--- src/rtl/pe_tile_sequencer_pkg.sv ---
// Shared types for the PE tile sequencer: index widths, vector types, FSM states.
package pe_tile_sequencer_pkg;

    localparam int MAX_SEQ_LEN = 64;
    localparam int MAX_NUM_Q   = 64;
    localparam int KW          = $clog2(MAX_SEQ_LEN + 1);
    localparam int QW          = $clog2(MAX_NUM_Q + 1);

    // PE vector geometry: VEC_LEN elements of ELEM_W bits per Q/K/V row.
    localparam int ELEM_W      = 8;
    localparam int VEC_LEN     = 4;

    typedef logic [QW-1:0] Q_IDX_T;
    typedef logic [KW-1:0] KV_IDX_T;

    typedef logic [VEC_LEN-1:0][ELEM_W-1:0] Q_VECTOR_T;
    typedef logic [VEC_LEN-1:0][ELEM_W-1:0] K_VECTOR_T;
    typedef logic [VEC_LEN-1:0][ELEM_W-1:0] V_VECTOR_T;

    typedef struct packed {
        K_VECTOR_T k;
        V_VECTOR_T v;
    } KV_PAIR_T;

    typedef enum logic [2:0] {
        ST_IDLE,
        ST_LOAD_Q,
        ST_WAIT_Q,
        ST_STREAM,
        ST_DRAIN,
        ST_FIN
    } PE_SEQ_STATE_T;

    // Out-of-range tile sizes saturate at the supported maximum.
    function automatic Q_IDX_T clamp_num_q(input Q_IDX_T v);
        return (v > Q_IDX_T'(MAX_NUM_Q)) ? Q_IDX_T'(MAX_NUM_Q) : v;
    endfunction

    function automatic KV_IDX_T clamp_num_kv(input KV_IDX_T v);
        return (v > KV_IDX_T'(MAX_SEQ_LEN)) ? KV_IDX_T'(MAX_SEQ_LEN) : v;
    endfunction

endpackage

--- src/rtl/pe_tile_sequencer_kv_skid_fifo.sv ---
// Two-entry K/V skid FIFO: absorbs the one-cycle SRAM read latency while the PE stalls.
module kv_skid_fifo
    import pe_tile_sequencer_pkg::*;
(
    input  logic     clk,
    input  logic     rst,
    input  logic     push_i,
    input  KV_PAIR_T push_data_i,
    input  logic     pop_i,
    output KV_PAIR_T head_o,
    output logic     full_o,
    output logic     empty_o
);

    KV_PAIR_T   mem_q [2];
    logic       wr_ptr_q;
    logic       rd_ptr_q;
    logic [1:0] count_q;
    logic       do_push;
    logic       do_pop;

    assign empty_o = (count_q == 2'd0);
    assign full_o  = (count_q == 2'd2);
    assign head_o  = mem_q[rd_ptr_q];
    assign do_pop  = pop_i && !empty_o;
    // Push into a full FIFO is only legal when the head leaves in the same cycle.
    assign do_push = push_i && (!full_o || do_pop);

    // Storage, pointers and occupancy.
    always_ff @(posedge clk or posedge rst) begin
        if (rst) begin
            mem_q[0] <= '0;
            mem_q[1] <= '0;
            wr_ptr_q <= 1'b0;
            rd_ptr_q <= 1'b0;
            count_q  <= 2'd0;
        end else begin
            if (do_push) begin
                mem_q[wr_ptr_q] <= push_data_i;
                wr_ptr_q        <= ~wr_ptr_q;
            end
            if (do_pop) rd_ptr_q <= ~rd_ptr_q;
            count_q <= count_q + {1'b0, do_push} - {1'b0, do_pop};
        end
    end

    a_no_overflow: assert property (@(posedge clk) disable iff (rst)
        !(push_i && full_o && !pop_i));

endmodule

--- src/rtl/pe_tile_sequencer.sv ---
// Walks one PE through an attention tile: Q row in, num_kv K/V beats, O row out, per query.
module pe_tile_sequencer
    import pe_tile_sequencer_pkg::*;
(
    input  logic      clk,
    input  logic      rst,
    input  logic      start,
    input  Q_IDX_T    cfg_num_q,
    input  KV_IDX_T   cfg_num_kv,
    output logic      busy,
    output logic      done,
    output logic      q_rd_en,
    output Q_IDX_T    q_rd_addr,
    input  Q_VECTOR_T q_rd_data,
    output logic      kv_rd_en,
    output KV_IDX_T   kv_rd_addr,
    input  K_VECTOR_T k_rd_data,
    input  V_VECTOR_T v_rd_data,
    output logic      pe_q_vld,
    input  logic      pe_q_rdy,
    output Q_VECTOR_T pe_q_vector,
    output logic      pe_kv_vld,
    input  logic      pe_k_rdy,
    input  logic      pe_v_rdy,
    output K_VECTOR_T pe_k_vector,
    output V_VECTOR_T pe_v_vector,
    output logic      pe_kv_last,
    input  logic      pe_o_vld,
    output logic      pe_o_rdy,
    input  logic      osram_rdy,
    output logic      o_wr_en,
    output Q_IDX_T    o_wr_addr
);

    PE_SEQ_STATE_T state_q;
    Q_IDX_T        num_q_q, q_idx_q, q_idx_d, start_nq;
    KV_IDX_T       num_kv_q, kv_issue_q, kv_issue_d, kv_sent_q, kv_sent_d, start_nkv;
    Q_VECTOR_T     q_vec_q;
    logic          pe_q_vld_q, done_q, inflight_q;
    KV_PAIR_T      fifo_head, fifo_in;
    logic          fifo_full, fifo_empty;
    logic [1:0]    fifo_cnt, occ;
    logic          beat, kv_rd, last_idx, o_wr;

    assign start_nq   = clamp_num_q(cfg_num_q);
    assign start_nkv  = clamp_num_kv(cfg_num_kv);
    assign q_idx_d    = q_idx_q + Q_IDX_T'(1);
    assign kv_issue_d = kv_issue_q + KV_IDX_T'(1);
    assign kv_sent_d  = kv_sent_q + KV_IDX_T'(1);

    // Occupancy counts the read in flight so the FIFO can never be oversubscribed.
    assign fifo_cnt  = fifo_full ? 2'd2 : (fifo_empty ? 2'd0 : 2'd1);
    assign occ       = fifo_cnt + {1'b0, inflight_q};
    assign pe_kv_vld = !fifo_empty;
    assign beat      = pe_kv_vld && pe_k_rdy && pe_v_rdy;
    assign last_idx  = (kv_sent_q == num_kv_q - KV_IDX_T'(1));
    assign kv_rd     = (state_q == ST_STREAM) && (kv_issue_q < num_kv_q) &&
                       ((occ - {1'b0, beat}) < 2'd2);
    assign o_wr      = pe_o_rdy && pe_o_vld;

    assign busy        = (state_q != ST_IDLE);
    assign done        = done_q;
    assign q_rd_en     = (state_q == ST_LOAD_Q);
    assign q_rd_addr   = q_idx_q;
    assign kv_rd_en    = kv_rd;
    assign kv_rd_addr  = kv_issue_q;
    assign pe_q_vld    = pe_q_vld_q;
    assign pe_q_vector = q_vec_q;
    assign pe_k_vector = fifo_head.k;
    assign pe_v_vector = fifo_head.v;
    assign pe_kv_last  = pe_kv_vld && last_idx;
    assign pe_o_rdy    = (state_q == ST_DRAIN) && osram_rdy;
    assign o_wr_en     = o_wr;
    assign o_wr_addr   = q_idx_q;

    assign fifo_in.k = k_rd_data;
    assign fifo_in.v = v_rd_data;

    kv_skid_fifo u_kv_fifo (
        .clk         (clk),
        .rst         (rst),
        .push_i      (inflight_q),
        .push_data_i (fifo_in),
        .pop_i       (beat),
        .head_o      (fifo_head),
        .full_o      (fifo_full),
        .empty_o     (fifo_empty)
    );

    // Tile FSM with its counters, Q holding register and read-in-flight tag.
    always_ff @(posedge clk or posedge rst) begin
        if (rst) begin
            state_q    <= ST_IDLE;
            num_q_q    <= '0;
            num_kv_q   <= '0;
            q_idx_q    <= '0;
            kv_issue_q <= '0;
            kv_sent_q  <= '0;
            q_vec_q    <= '0;
            pe_q_vld_q <= 1'b0;
            done_q     <= 1'b0;
            inflight_q <= 1'b0;
        end else begin
            done_q     <= 1'b0;
            inflight_q <= kv_rd;
            if (kv_rd) kv_issue_q <= kv_issue_d;
            if (beat)  kv_sent_q  <= kv_sent_d;
            case (state_q)
                ST_IDLE: if (start) begin
                    num_q_q  <= start_nq;
                    num_kv_q <= start_nkv;
                    q_idx_q  <= '0;
                    state_q  <= (start_nq == '0 || start_nkv == '0) ? ST_FIN : ST_LOAD_Q;
                end
                ST_LOAD_Q: state_q <= ST_WAIT_Q;
                // First WAIT_Q cycle carries the SRAM data; afterwards hold until the PE takes it.
                ST_WAIT_Q: if (!pe_q_vld_q) begin
                    q_vec_q    <= q_rd_data;
                    pe_q_vld_q <= 1'b1;
                end else if (pe_q_rdy) begin
                    pe_q_vld_q <= 1'b0;
                    kv_issue_q <= '0;
                    kv_sent_q  <= '0;
                    state_q    <= ST_STREAM;
                end
                ST_STREAM: if (beat && last_idx) state_q <= ST_DRAIN;
                ST_DRAIN: if (o_wr) begin
                    if (q_idx_q == num_q_q - Q_IDX_T'(1)) begin
                        state_q <= ST_FIN;
                    end else begin
                        q_idx_q <= q_idx_d;
                        state_q <= ST_LOAD_Q;
                    end
                end
                ST_FIN: begin
                    done_q  <= 1'b1;
                    state_q <= ST_IDLE;
                end
                default: state_q <= ST_IDLE;
            endcase
        end
    end

endmodule

--- config.mk ---
export PLATFORM = asap7
export DESIGN_NAME = pe_tile_sequencer
export DESIGN_NICKNAME = d
export VERILOG_FILES = /design/src/rtl/pe_tile_sequencer_pkg.sv /design/src/rtl/pe_tile_sequencer_kv_skid_fifo.sv /design/src/rtl/pe_tile_sequencer.sv
export SDC_FILE = /design/constraint.sdc
export NUM_CORES = 1
export LEC_CHECK = 0
export ABC_AREA = 1
export BUFFER_PORTS_ARGS = -buffer_cell BUFx2_ASAP7_75t_R
export CORE_MARGIN = 1.5
export CORE_UTILIZATION = 37
export CORNER = BC
export CTS_BUF_LIST = BUFx4_ASAP7_75t_R BUFx8_ASAP7_75t_R BUFx16f_ASAP7_75t_R
export DETAILED_ROUTE_END_ITERATION = 8
export GPL_TIMING_DRIVEN = 0
export PLACE_DENSITY_LB_ADDON = 0.08
export SLEW_MARGIN = 30
export SYNTH_ARGS = -nofsm -noshare
export SYNTH_HDL_FRONTEND = slang
export SYNTH_SLANG_ARGS = --single-unit
--- constraint.sdc ---
# times in ps, capacitances in fF
create_clock -name clk -period 860 [get_ports clk]
set_input_delay 172 -clock clk [delete_from_list [all_inputs] [get_ports clk]]
set_output_delay 172 -clock clk [all_outputs]
set_load 2 [all_outputs]
# Word-level counts from Yosys, hierarchy flattened

Index checks and enable logic that the tools add are counted.

Output and inout port bits: 126
Memory bits (read-only): 0
Word-level logic and storage cells: 125
Latch bits: 0
RAM bits: 0
Memories kept: 0
Bits of input ports: 118
Bits in registers: 205

Muxes and demuxes: 33
Bitwise gates (word level): 5
Order comparisons: 7
Multipliers: 0
Shift operators: 0
Eq/ne operators: 14
Reductions and logical operators: 25
Add/sub/neg operators: 9
Div/mod/pow operators: 0

Operators by type and width:

| operator                                                            | count |
|---|---|
| 64-bit 2-to-1 mux                                                   | 4 |
| 128-bit bitwise mux                                                 | 1 |
| 7-bit 2-to-1 mux                                                    | 13 |
| 64-bit demux with 1-bit select                                      | 1 |
| 7-bit by 1-bit adder with 7-bit output (second input constant)      | 3 |
| 3-bit 2-to-1 mux                                                    | 7 |
| 3-bit one-hot mux with 5 select lines                               | 1 |
| 7-bit == test                                                       | 2 |
| 7-bit greater-than comparator (second input constant)               | 2 |
| 7-bit logical NOT                                                   | 2 |
| 7-bit one-hot mux with 2 select lines                               | 1 |
| 7-bit by 1-bit subtractor with 7-bit output (second input constant) | 2 |
| 1-bit logical AND                                                   | 11 |
| 2-bit inequality test (second input constant)                       | 5 |
| 7-bit < comparator                                                  | 1 |
| 3-bit by 2-bit == test with 1-bit output (second input constant)    | 2 |
| 3-bit == test (second input constant)                               | 2 |
| 5-bit AND reduction                                                 | 1 |
| 2-bit by 1-bit adder with 2-bit output                              | 2 |
| 2-bit greater-or-equal comparator (second input constant)           | 2 |
| 1-bit 2-to-1 mux                                                    | 4 |
| 1-bit NOT with 2-bit output                                         | 2 |
| 2-bit AND reduction                                                 | 2 |
| 4-bit AND reduction                                                 | 1 |
| 14 further kinds                                                    | 19 |

# Logic depth before layout (Yosys ltp)

Gate-level depths: netlist of run 1.

Depth after elaboration: 11
Depth in mapped cells: 12

# Hierarchy

From an unflattened synthesis of run 1, not the netlist that was laid out.

Cell total of the unflattened synthesis: 1121
Area total of the unflattened synthesis: 158.572 um2

By module, submodules not included:

| module            | sequential area each (um2) | area each (um2) | times used | cells an instance |
|---|---|---|---|---|
| kv_skid_fifo      | 50.039                     | 94.318          | 1          | 650 |
| pe_tile_sequencer | 27.673                     | 64.254          | 1          | 471 |

# Worst setup path after synthesis of run 1

Ideal clock, no wire load.

Path kind: input port to output port
Start: input port pe_k_rdy
End: output port kv_rd_en
Arrival: 275.3 ps
Setup slack: 412.7 ps
Stages on the path: 8
Path through: AND2x2 -> NAND2x2 -> INVx3 -> NAND2x1 -> NAND2x2 -> NAND2x2 -> NAND2x2 -> NOR2x2

Longest elaborated chain between the ends: 5

RTL lines:

| what                                        | line                    | RTL |
|---|---|---|
| from (decl)                                 | pe_tile_sequencer.sv:23 | `input logic pe_k_rdy,` |
| 1-bit logical AND (2 in a row)              | pe_tile_sequencer.sv:55 | `assign beat = pe_kv_vld && pe_k_rdy && pe_v_rdy;` |
| 2-bit by 1-bit subtractor with 2-bit output | pe_tile_sequencer.sv:58 | `((occ - {1'b0, beat}) < 2'd2);` |
| 2-bit < comparator                          | pe_tile_sequencer.sv:58 |  |
| 1-bit logical AND                           | pe_tile_sequencer.sv:57 | `assign kv_rd = (state_q == ST_STREAM) && (kv_issue_q < num_kv_q) &&` |
| to (decl)                                   | pe_tile_sequencer.sv:15 | `output logic kv_rd_en,` |

Every way passes these cells.

# Final worst setup path of run 1

Same ends and word-level chain as after synthesis.

==> results.ini, run 1 <==
[floorplanning]
die_h_um = 23.6
die-width_um = 23.6
die-area_um2 = 555
start_util_pct = 37.6
core-area_um2 = 416
io_pins = 244
rows = 75

[clock_network]
hold_buffers = 0
worstSkewPairLatency_ps = 73
cts_setup_buffers = 0
htreeDepth = 1
clockBufferDepth = 3
post_cts_resize_count = 0
clk_pin_slew_ps = 11
cts_tree = built
cts_made_buffers = 26
cts.sinks = 205
root_buffer = BUFx4

[timing]
finClkSkew_ps = 5.81
fmax_mhz = 2030
setup_violations = 0
min_period_over_period_pct = 57.2
hold_viol = 0
fin_tns_setup_ps = 0
period_needed_ps = 492
relSlewSlack_pct = 78.9
worstMarginPinSlew_ps = 67.6
rsz0062_at_grt = false
slew_viol_final = 0

[critical_path]
cp_slowest_cell = BUFx2
crit_top_cell = NAND2x2
crit_cells = 10
cp_data_arrival_time_ps = 320
path_cells = BUFx2, AND2x2, NAND2x2, INVx3, NAND2x1, NAND2x2, NAND2x2, NAND2x2, NOR2x2, BUFx2
worstPathMaxFanout = 9
cpPeakStageDelay_ps = 21
worstPathRequired_ps = 688
rr_worst_depth = 9
crit_type = in -> out
cp-start-kind = input port
cp-end-kind = output pin
path_buf_inv = 3
cp_top_family = simple AND/OR/NAND/NOR gates

[synth]
ys_seq_elements = 205
syn_area_um2 = 156
syn_avg_cell_area_um2 = 0.140
syn_inst = 1121
yosysSeqAreaShare_pct = 49.7
yosysTopAreaCellShare_pct = 49.7
ys_top_cells_by_area = DFFASRHQNx1 50%, NAND2x1 8.1%, AO21x1 7.8%
yosys_warnings = 1
ys_types = 30
yosysTopAreaCell = DFFASRHQNx1

[final_layout]
final_core_utilization_pct = 47.1
antennaDiodeCount = 0
fillers = 2361
final_nets = 1720
layout_commonest_cell = BUFx2
drive_gt1_share_pct = 32.1
syn2layout_area_growth_pct = 25.2
layout_common_cells = 310 x BUFx2, 205 x DFFASRHQNx1, 205 x TIEHIx1, 151 x INVx1, 144 x NAND2x1

[run_status]
outcome = finished, final reports clean

[min_path]
hold_path_depth = 1
hold_path_class = reg -> reg

[power_and_ir_drop]
leakagePower_nw = 96.0
ir_drop_mv = 2.60
p_int_mw = 1.26
p_sw_mw = 0.791
p_seq_share_pct = 32.8
switching_share_pct = 38.6
p_per_area_nw_per_um2 = 10500
comb_power_share_pct = 51.9
power.share.clock_pct = 15.3

[grt]
grt_max_degree = 42
grt_first_pass_wirelength_mm = 6.08
grt_pass1_vias = 10700
grt_use_total_pct = 8.48
overflow = 0

[placement]
hpwl_mm = 3.01
io_buffers = 243
globalplace.congestion = 0.552

[routing]
drt_iter0_drc = 213
drc_errors = 0
wl_m2_mm = 1.58
wire_per_inst_um = 2.28
dr.pass1.iters = 4
ant_nets = 0
wl_m4_um = 424
wl_m3_mm = 1.81
viasPerCell = 6.53
vias = 11500
finalWirelength_mm = 4.03

[flow_run]
cap_violations = 0

[flip-flops by register name (all words and copies together) (netlist names)]
signal / count
state_q: 3
inflight_q: 1
num_q_q: 7
pe_q_vld: 1
num_kv_q: 7
u_kv_fifo.mem_q: 128
done: 1
u_kv_fifo.rd_ptr_q: 1
u_kv_fifo.wr_ptr_q: 1
u_kv_fifo.count_q: 2
o_wr_addr: 7
kv_sent_q: 7
kv_rd_addr: 7
pe_q_vector: 32
[logic make-up (layout without fill, tap and decap cells)]
family,Yosys count,after routing,share of synthesized area [%]
simple gates,373,373,21.8
fa+ha+maj,1,1,0.0839
buf+inv,227,520,7.73
flops,205,205,49.7
other cells,1,205,0.0280
compound gates,292,292,18.4
xor+xnor,22,22,2.26
[metrics by stage]
| step | setup slack, ps | hold slack (ps) | instance area (um2) | std cells | total power, mW |
|---|---|---|---|---|---|
| after floorplan | 300 | 39.6 | 165 | 1325 | 1.49 |
| after global placement | 148 | 43.5 | 187 | 1718 | 1.76 |
| after detailed placement | 369 | 43.5 | 189 | 1724 | 1.75 |
| after CTS | 368 | 43.7 | 196 | 1768 | 2.07 |
| after global routing | 361 | 44.7 | 196 | 1768 | 2.14 |
| final | 368 | 43.7 | 196 | 1768 | 2.05 |
[routing by layer]
metal	vias to the layer above	global-route usage [%]	share of wire, %
M1	4349	-	-
M2	6426	19.5	39
M3	576	15.9	45
M4	187	3.68	11
M5	6	2.92	5.4
M6	0	0	0
M7	-	0	0
[area by class of cell]
cell class | instances | area [um2] | share of cell area, %
Multi-Input combinational cell | 688 | 66.6 | 34.0
Buffer | 69 | 5.06 | 2.58
Timing Repair Buffer | 249 | 19.6 | 10.0
Inverter | 158 | 7.06 | 3.60
Clock buffer | 42 | 6.25 | 3.19
Tie cell | 205 | 8.97 | 4.58
Tap cell | 150 | 4.37 | 2.23
Clock inverter | 2 | 0.131 | 0.0670
Sequential cell | 205 | 77.7 | 39.7
[synthesized netlist by cell type]
cell / instances
DFFASRHQNx1: 205
INVx1: 152
NAND2x1: 144
AO21x1: 139
AND3x1: 116
OA21x2: 103
NOR2x1: 72
BUFx2: 67
AOI21x1: 20
XOR2x2: 19
AO22x1: 15
AND2x2: 13
OAI21x1: 13
NAND2x2: 9
NAND3x1: 8
INVx2: 4
NOR3x1: 3
AOI22x1: 2
BUFx3: 2
INVx3: 2
NOR2x2: 2
OR3x1: 2
XNOR2x2: 2
AND3x2: 1
AND5x1: 1
MAJx2: 1
OR2x2: 1
OR4x1: 1
TIEHIx1: 1
XOR2x1: 1
[power by group through the flow]
| stage | logic [mW] | clock network [mW] | registers, mW |
|---|---|---|---|
| 6_report | 1.06 | 0.313 | 0.672 |
| 5_1_grt | 1.12 | 0.332 | 0.681 |
| 4_1_cts | 1.08 | 0.319 | 0.673 |
| 3_5_place_dp | 1.07 | 0 | 0.680 |
| 3_3_place_gp | 1.07 | 0 | 0.689 |
| 2_1_floorplan | 0.817 | 0 | 0.677 |
[path summary, 6_finish.rpt]
check	endpoint	slack (ps)	from
setup / recovery	kv_rd_en	368	pe_k_rdy
hold / removal	num_q_q[6]	44	num_q_q[6]
setup reg to reg	state_q[1]	617	state_q[2]
hold reg to reg	num_q_q[6]	44	num_q_q[6]
max in group asynchronous	u_kv_fifo.mem_q[105]	643	rst
min in group asynchronous	o_wr_addr[3]	104	rst
Note: power is estimated with default switching activity, not from simulation.
==> inputs of run 2 (changes only) <==
--- a/config.mk
+++ b/config.mk
@@ -5,7 +5,7 @@
 export SDC_FILE = /design/constraint.sdc
 export NUM_CORES = 1
 export LEC_CHECK = 0
-export ABC_AREA = 1
+export ABC_AREA = 0
 export BUFFER_PORTS_ARGS = -buffer_cell BUFx2_ASAP7_75t_R
 export CORE_MARGIN = 1.5
 export CORE_UTILIZATION = 37
==> constraint.sdc (replaced) <==
# times in ps, capacitances in fF
create_clock -name clk -period 500 [get_ports clk]
set_input_delay 100 -clock clk [delete_from_list [all_inputs] [get_ports clk]]
set_output_delay 100 -clock clk [all_outputs]
set_load 2 [all_outputs]
==> results.ini, run 2 <==
[power_and_ir_drop]
p_sw_mw = 1.43
power_mw = 3.92
power.share.clock_pct = 14.0
p_per_area_nw_per_um2 = 20000
ir_drop_mv = 5.17
leakagePower_nw = 99.4
p_int_mw = 2.49
p_seq_share_pct = 34.0
comb_power_share_pct = 52.1
switching_share_pct = 36.4

[final_layout]
layout_commonest_cell = BUFx2
fillers = 2315
final_nets = 1696
layout_common_cells = 308 x BUFx2, 245 x NAND2x1, 229 x OA21x2, 205 x DFFASRHQNx1, 205 x TIEHIx1
antennaDiodeCount = 0
final_core_utilization_pct = 47.1
drive_gt1_share_pct = 41.3
syn2layout_area_growth_pct = 24.9
seqCellArea_um2 = 77.7
multi_input_area_um2 = 67.7
largest_register_ffs = 128
finalNonFillerCells = 1743
max_flop_register = u_kv_fifo.mem_q
design_area_um2 = 196

[grt]
grt_use_m3_pct = 15.5
grt_use_total_pct = 8.21
m2_usage_pct = 18.9
grtUsagem4_pct = 3.11
grt_pass1_vias = 10500
grt_max_degree = 41
grt_first_pass_wirelength_mm = 5.89
overflow = 0
busiest_layer = M2

[floorplanning]
die_h_um = 23.6
io_pins = 244
rows = 75
die-area_um2 = 557
die-width_um = 23.6
start_util_pct = 37.7
core-area_um2 = 417

[critical_path]
crit_cells = 7
worstPathRequired_ps = 400
crit_start = num_kv_q[1]
cpPeakStageDelay_ps = 55
rr_worst_depth = 6
cp-start-kind = register
cp_data_arrival_time_ps = 275
r2r_start = u_kv_fifo.count_q[1]
path_buf_inv = 3
cp_top_family = buffers and inverters
cp_slowest_cell = DFFASRHQNx1
crit_type = reg -> out
crit_top_cell = BUFx2
worstPathMaxFanout = 10
cp-end-kind = output pin
path_cells = INVx1, AO22x1, AO31x2, AO21x1, BUFx2, AND2x2, BUFx2

[run_status]
outcome = finished, final reports clean

[timing]
hold_ws_ps = 36.1
rsz0062_at_grt = false
finalWorstSetupSlack_ps = 125
min_period_over_period_pct = 74.9
setup_violations = 0
fin_tns_setup_ps = 0
hold_viol = 0
slew_viol_final = 0
finClkSkew_ps = 6.25
fmax_mhz = 2670
period_needed_ps = 375
worstMarginPinSlew_ps = 112
relSlewSlack_pct = 64.9

[placement]
dp_slack_ps = 162
io_buffers = 243
hpwl_mm = 2.91
place_area_um2 = 190
globalplace.congestion = 0.545
dp_cells = 1700

[routing]
finalWirelength_mm = 3.88
vias = 11200
drc_errors = 0
wire_per_inst_um = 2.23
dr.pass1.iters = 4
drt_iter0_drc = 220
viasPerCell = 6.45
ant_nets = 0

[clock_network]
root_buffer = BUFx4
clk_pin_slew_ps = 12
cts_setup_buffers = 0
cts_tree = built
cts_made_buffers = 26
clockBufferDepth = 3
worstSkewPairLatency_ps = 75
post_cts_resize_count = 0
cts.sinks = 205
htreeDepth = 1
hold_buffers = 0

[synth]
syn_inst = 1098
ys_seq_elements = 205
yosysSeqAreaShare_pct = 49.5
synth-async-reset-ratio_pct = 100
yosys_warnings = 1
synth_commonest_cells = 245 x NAND2x1, 229 x OA21x2, 205 x DFFASRHQNx1
ys_top_cells_by_area = DFFASRHQNx1 50%, OA21x2 15%, NAND2x1 14%
syn_avg_cell_area_um2 = 0.143
yosysTopAreaCell = DFFASRHQNx1
synth_most_common_cell = NAND2x1
synth_top_flop_cell = DFFASRHQNx1
yosysTopAreaCellShare_pct = 49.5
syn_area_um2 = 157
ys_types = 39

[min_path]
hold_path_class = in -> async

[flow_run]
cap_violations = 0

## run 2: cell count changes after synthesis, sizes merged, moves of 14 or more
cell	previous run	this run
OR3	2	20
AOI21	20	5
AO22	15	1
OA21	103	229
NAND2	153	247
NOR2	74	8
AO21	139	29
AND3	117	41
## run 2: cells by family after synthesis
logic type | after synthesis | synth area share (%)
flops | 205 | 49.5
other cells | 1 | 0.0279
compound gates | 293 | 19.8
xor+xnor | 22 | 2.28
simple gates | 362 | 21.0
buf+inv | 214 | 7.33
fa+ha+maj | 1 | 0.0836
## run 2: worst paths after layout
path | to | slack [ps]
worst max-delay path | kv_rd_en | 125
worst min-delay path | pe_q_vector[3] | 36
worst max register to register | kv_sent_q[5] | 266
worst min register to register | kv_rd_addr[4] | 46
max in group asynchronous | u_kv_fifo.mem_q[0] | 328
min in group clk | pe_q_vector[21] | 38
## run 2: per-layer routing
metal,routed length [um],part of all wire [%]
M2,1540,40
M3,1740,45
M4,369,9.5
M5,229,5.9
M6,0,0
M7,0,0
## run 2: power by group through the flow
stage               clock [mW]  sequential (mW)  combinational (mW)
detailed placement           0             1.35                2.06
floorplan                    0             1.33                1.61
global route             0.583             1.35                2.15
finish                   0.548             1.33                2.04
global placement             0             1.36                2.05
CTS                      0.558             1.33                2.07
## run 2: final cells by class
| cell class | instances | area share, % |
|---|---|---|
| Sequential cell | 205 | 39.6 |
| Multi-Input combinational cell | 678 | 34.5 |
| Timing Repair Buffer | 248 | 9.85 |
| Tie cell | 205 | 4.57 |
| Inverter | 145 | 3.26 |
| Clock buffer | 41 | 3.25 |
| Buffer | 69 | 2.62 |
| Tap cell | 150 | 2.23 |
| Clock inverter | 2 | 0.0669 |
==> inputs of run 3 (changes only) <==
==> constraint.sdc (replaced) <==
# times in ps, capacitances in fF
create_clock -name clk -period 320 [get_ports clk]
set_input_delay 64 -clock clk [delete_from_list [all_inputs] [get_ports clk]]
set_output_delay 64 -clock clk [all_outputs]
set_load 2 [all_outputs]
==> results.ini, run 3 (same netlist as run 2, synthesis figures left out) <==
[run_status]
outcome = complete, but fails checks
violations = setup timing

[clock_network]
htreeDepth = 1
clk_pin_slew_ps = 13
worstSkewPairLatency_ps = 74
cts.sinks = 205
cts_made_buffers = 26
clockBufferDepth = 3
cts_tree = built
root_buffer = BUFx4

[timing]
period_needed_ps = 320
fin_tns_setup_ps = -0.318
rsz0062_at_grt = true
slew_viol_final = 0
fmax_mhz = 3120
hold_viol = 0
finClkSkew_ps = 5.15
hold_ws_ps = 6.21
relSlewSlack_pct = 51.4
finalWorstSetupSlack_ps = -0.318
min_period_over_period_pct = 100
setup_violations = 1
worstMarginPinSlew_ps = 156

[grt]
grt_pass1_vias = 10700
grt_max_degree = 69
grt_first_pass_wirelength_mm = 5.94
overflow = 0
grt_use_total_pct = 8.23

[routing]
drt_iter0_drc = 188
ant_nets = 0
dr.pass1.iters = 5
vias = 11600
viasPerCell = 6.40
drc_errors = 0
wire_per_inst_um = 2.15
finalWirelength_mm = 3.91

[placement]
dp_slack_ps = 54.1
io_buffers = 243
place_area_um2 = 189
dp_cells = 1698
hpwl_mm = 2.88
globalplace.congestion = 0.546

[final_layout]
largest_register_ffs = 128
syn2layout_area_growth_pct = 28.3
antennaDiodeCount = 0
multi_input_area_um2 = 67.8
fillers = 2302
seqCellArea_um2 = 77.7
max_flop_register = u_kv_fifo.mem_q
finalNonFillerCells = 1815
layout_commonest_cell = BUFx2
final_core_utilization_pct = 48.3
design_area_um2 = 201
layout_common_cells = 364 x BUFx2, 245 x NAND2x1, 229 x OA21x2, 205 x DFFASRHQNx1, 205 x TIEHIx1
drive_gt1_share_pct = 44.1
final_nets = 1764

[critical_path]
path_cells = BUFx3, AND4x1, BUFx3, NAND2x1, XNOR2x2, AND4x1, BUFx3
cp_slowest_cell = DFFASRHQNx1
worstPathMaxFanout = 4
r2r_start = u_kv_fifo.count_q[0]
cp-end-kind = output pin
worstReg2RegEnd = kv_sent_q[5]
rr_worst_depth = 6
crit_top_cell = BUFx3
cp_top_family = simple AND/OR/NAND/NOR gates
worstPathRequired_ps = 256
cp_data_arrival_time_ps = 256
path_buf_inv = 3
cp-start-kind = register
crit_type = reg -> out
reg2reg_slack_ps = 94
cpPeakStageDelay_ps = 47

[power_and_ir_drop]
leakagePower_nw = 103
ir_drop_mv = 6.95
power_mw = 6.21
p_per_area_nw_per_um2 = 30900

[floorplanning]
core-area_um2 = 417
io_pins = 244
rows = 75
die_h_um = 23.6
start_util_pct = 37.7
die-area_um2 = 557
die-width_um = 23.6

[flow_run]
cap_violations = 0

[min_path]
min_from = v_rd_data[18]
min_to = u_kv_fifo.mem_q[82]
hold_path_depth = 2
hold_path_class = in -> reg

-- run 3: cell types whose count changed in the layout (fill, tap and decap cells not counted), sizes merged --
cell and change:
BUF +70, INV +2
-- run 3: final cells by class --
cell class | count | area share [%]
inverter | 145 | 3.20
tie | 205 | 4.45
clock buffer | 43 | 3.30
sequential | 205 | 38.6
clock inverter | 4 | 0.130
tap | 150 | 2.17
multi-input combinational | 678 | 33.7
buffer | 69 | 2.60
timing repair buffer | 316 | 11.9
-- run 3: repair_timing --
item                                    CTS  global route
resized for setup                         5             3
setup buffers                             8             3
hold buffers                             27            32
pin swaps                                 3             3
hold endpoints to repair                 39            44
endpoints found under the setup margin    2             2
-- run 3: worst register-to-register path: stages, from the launching register on --
cell and delay (ps):
DFFASRHQNx1 54, AND2x2 24, OR3x1 29, OR3x1 31, OR3x1 31, XOR2x2 28, AND2x2 14
-- run 3: per-layer routing --
| layer | GRT usage (%) | wire [um] |
|---|---|---|
| M5 | 3.16 | 227 |
| M4 | 2.81 | 356 |
| M3 | 15.5 | 1770 |
| M7 | 0 | 0 |
| M2 | 19.2 | 1550 |
| M6 | 0 | 0 |
-- run 3: where the power goes --
| part | switching [mW] | internal, mW | total, mW |
|---|---|---|---|
| combinational | 1.50 | 1.75 | 3.25 |
| sequential | 0.393 | 1.68 | 2.08 |
| clock | 0.358 | 0.528 | 0.886 |
| total | 2.25 | 3.96 | 6.21 |
-- run 3: worst max path at each step --
| stage | start | endpoint | slack, ps | cells after the start |
|---|---|---|---|---|
| after CTS | num_kv_q[1] | pe_kv_last | -2 | 6 |
| after global routing | num_kv_q[1] | pe_kv_last | -11 | 7 |
| after global placement | rst | u_kv_fifo.mem_q[117] | -29 | 2 |
| after floorplan | rst | done | 67 | 1 |
| final | num_kv_q[1] | pe_kv_last | -0.3 | 7 |
| after detailed placement | pe_k_rdy | kv_rd_en | 54 | 7 |
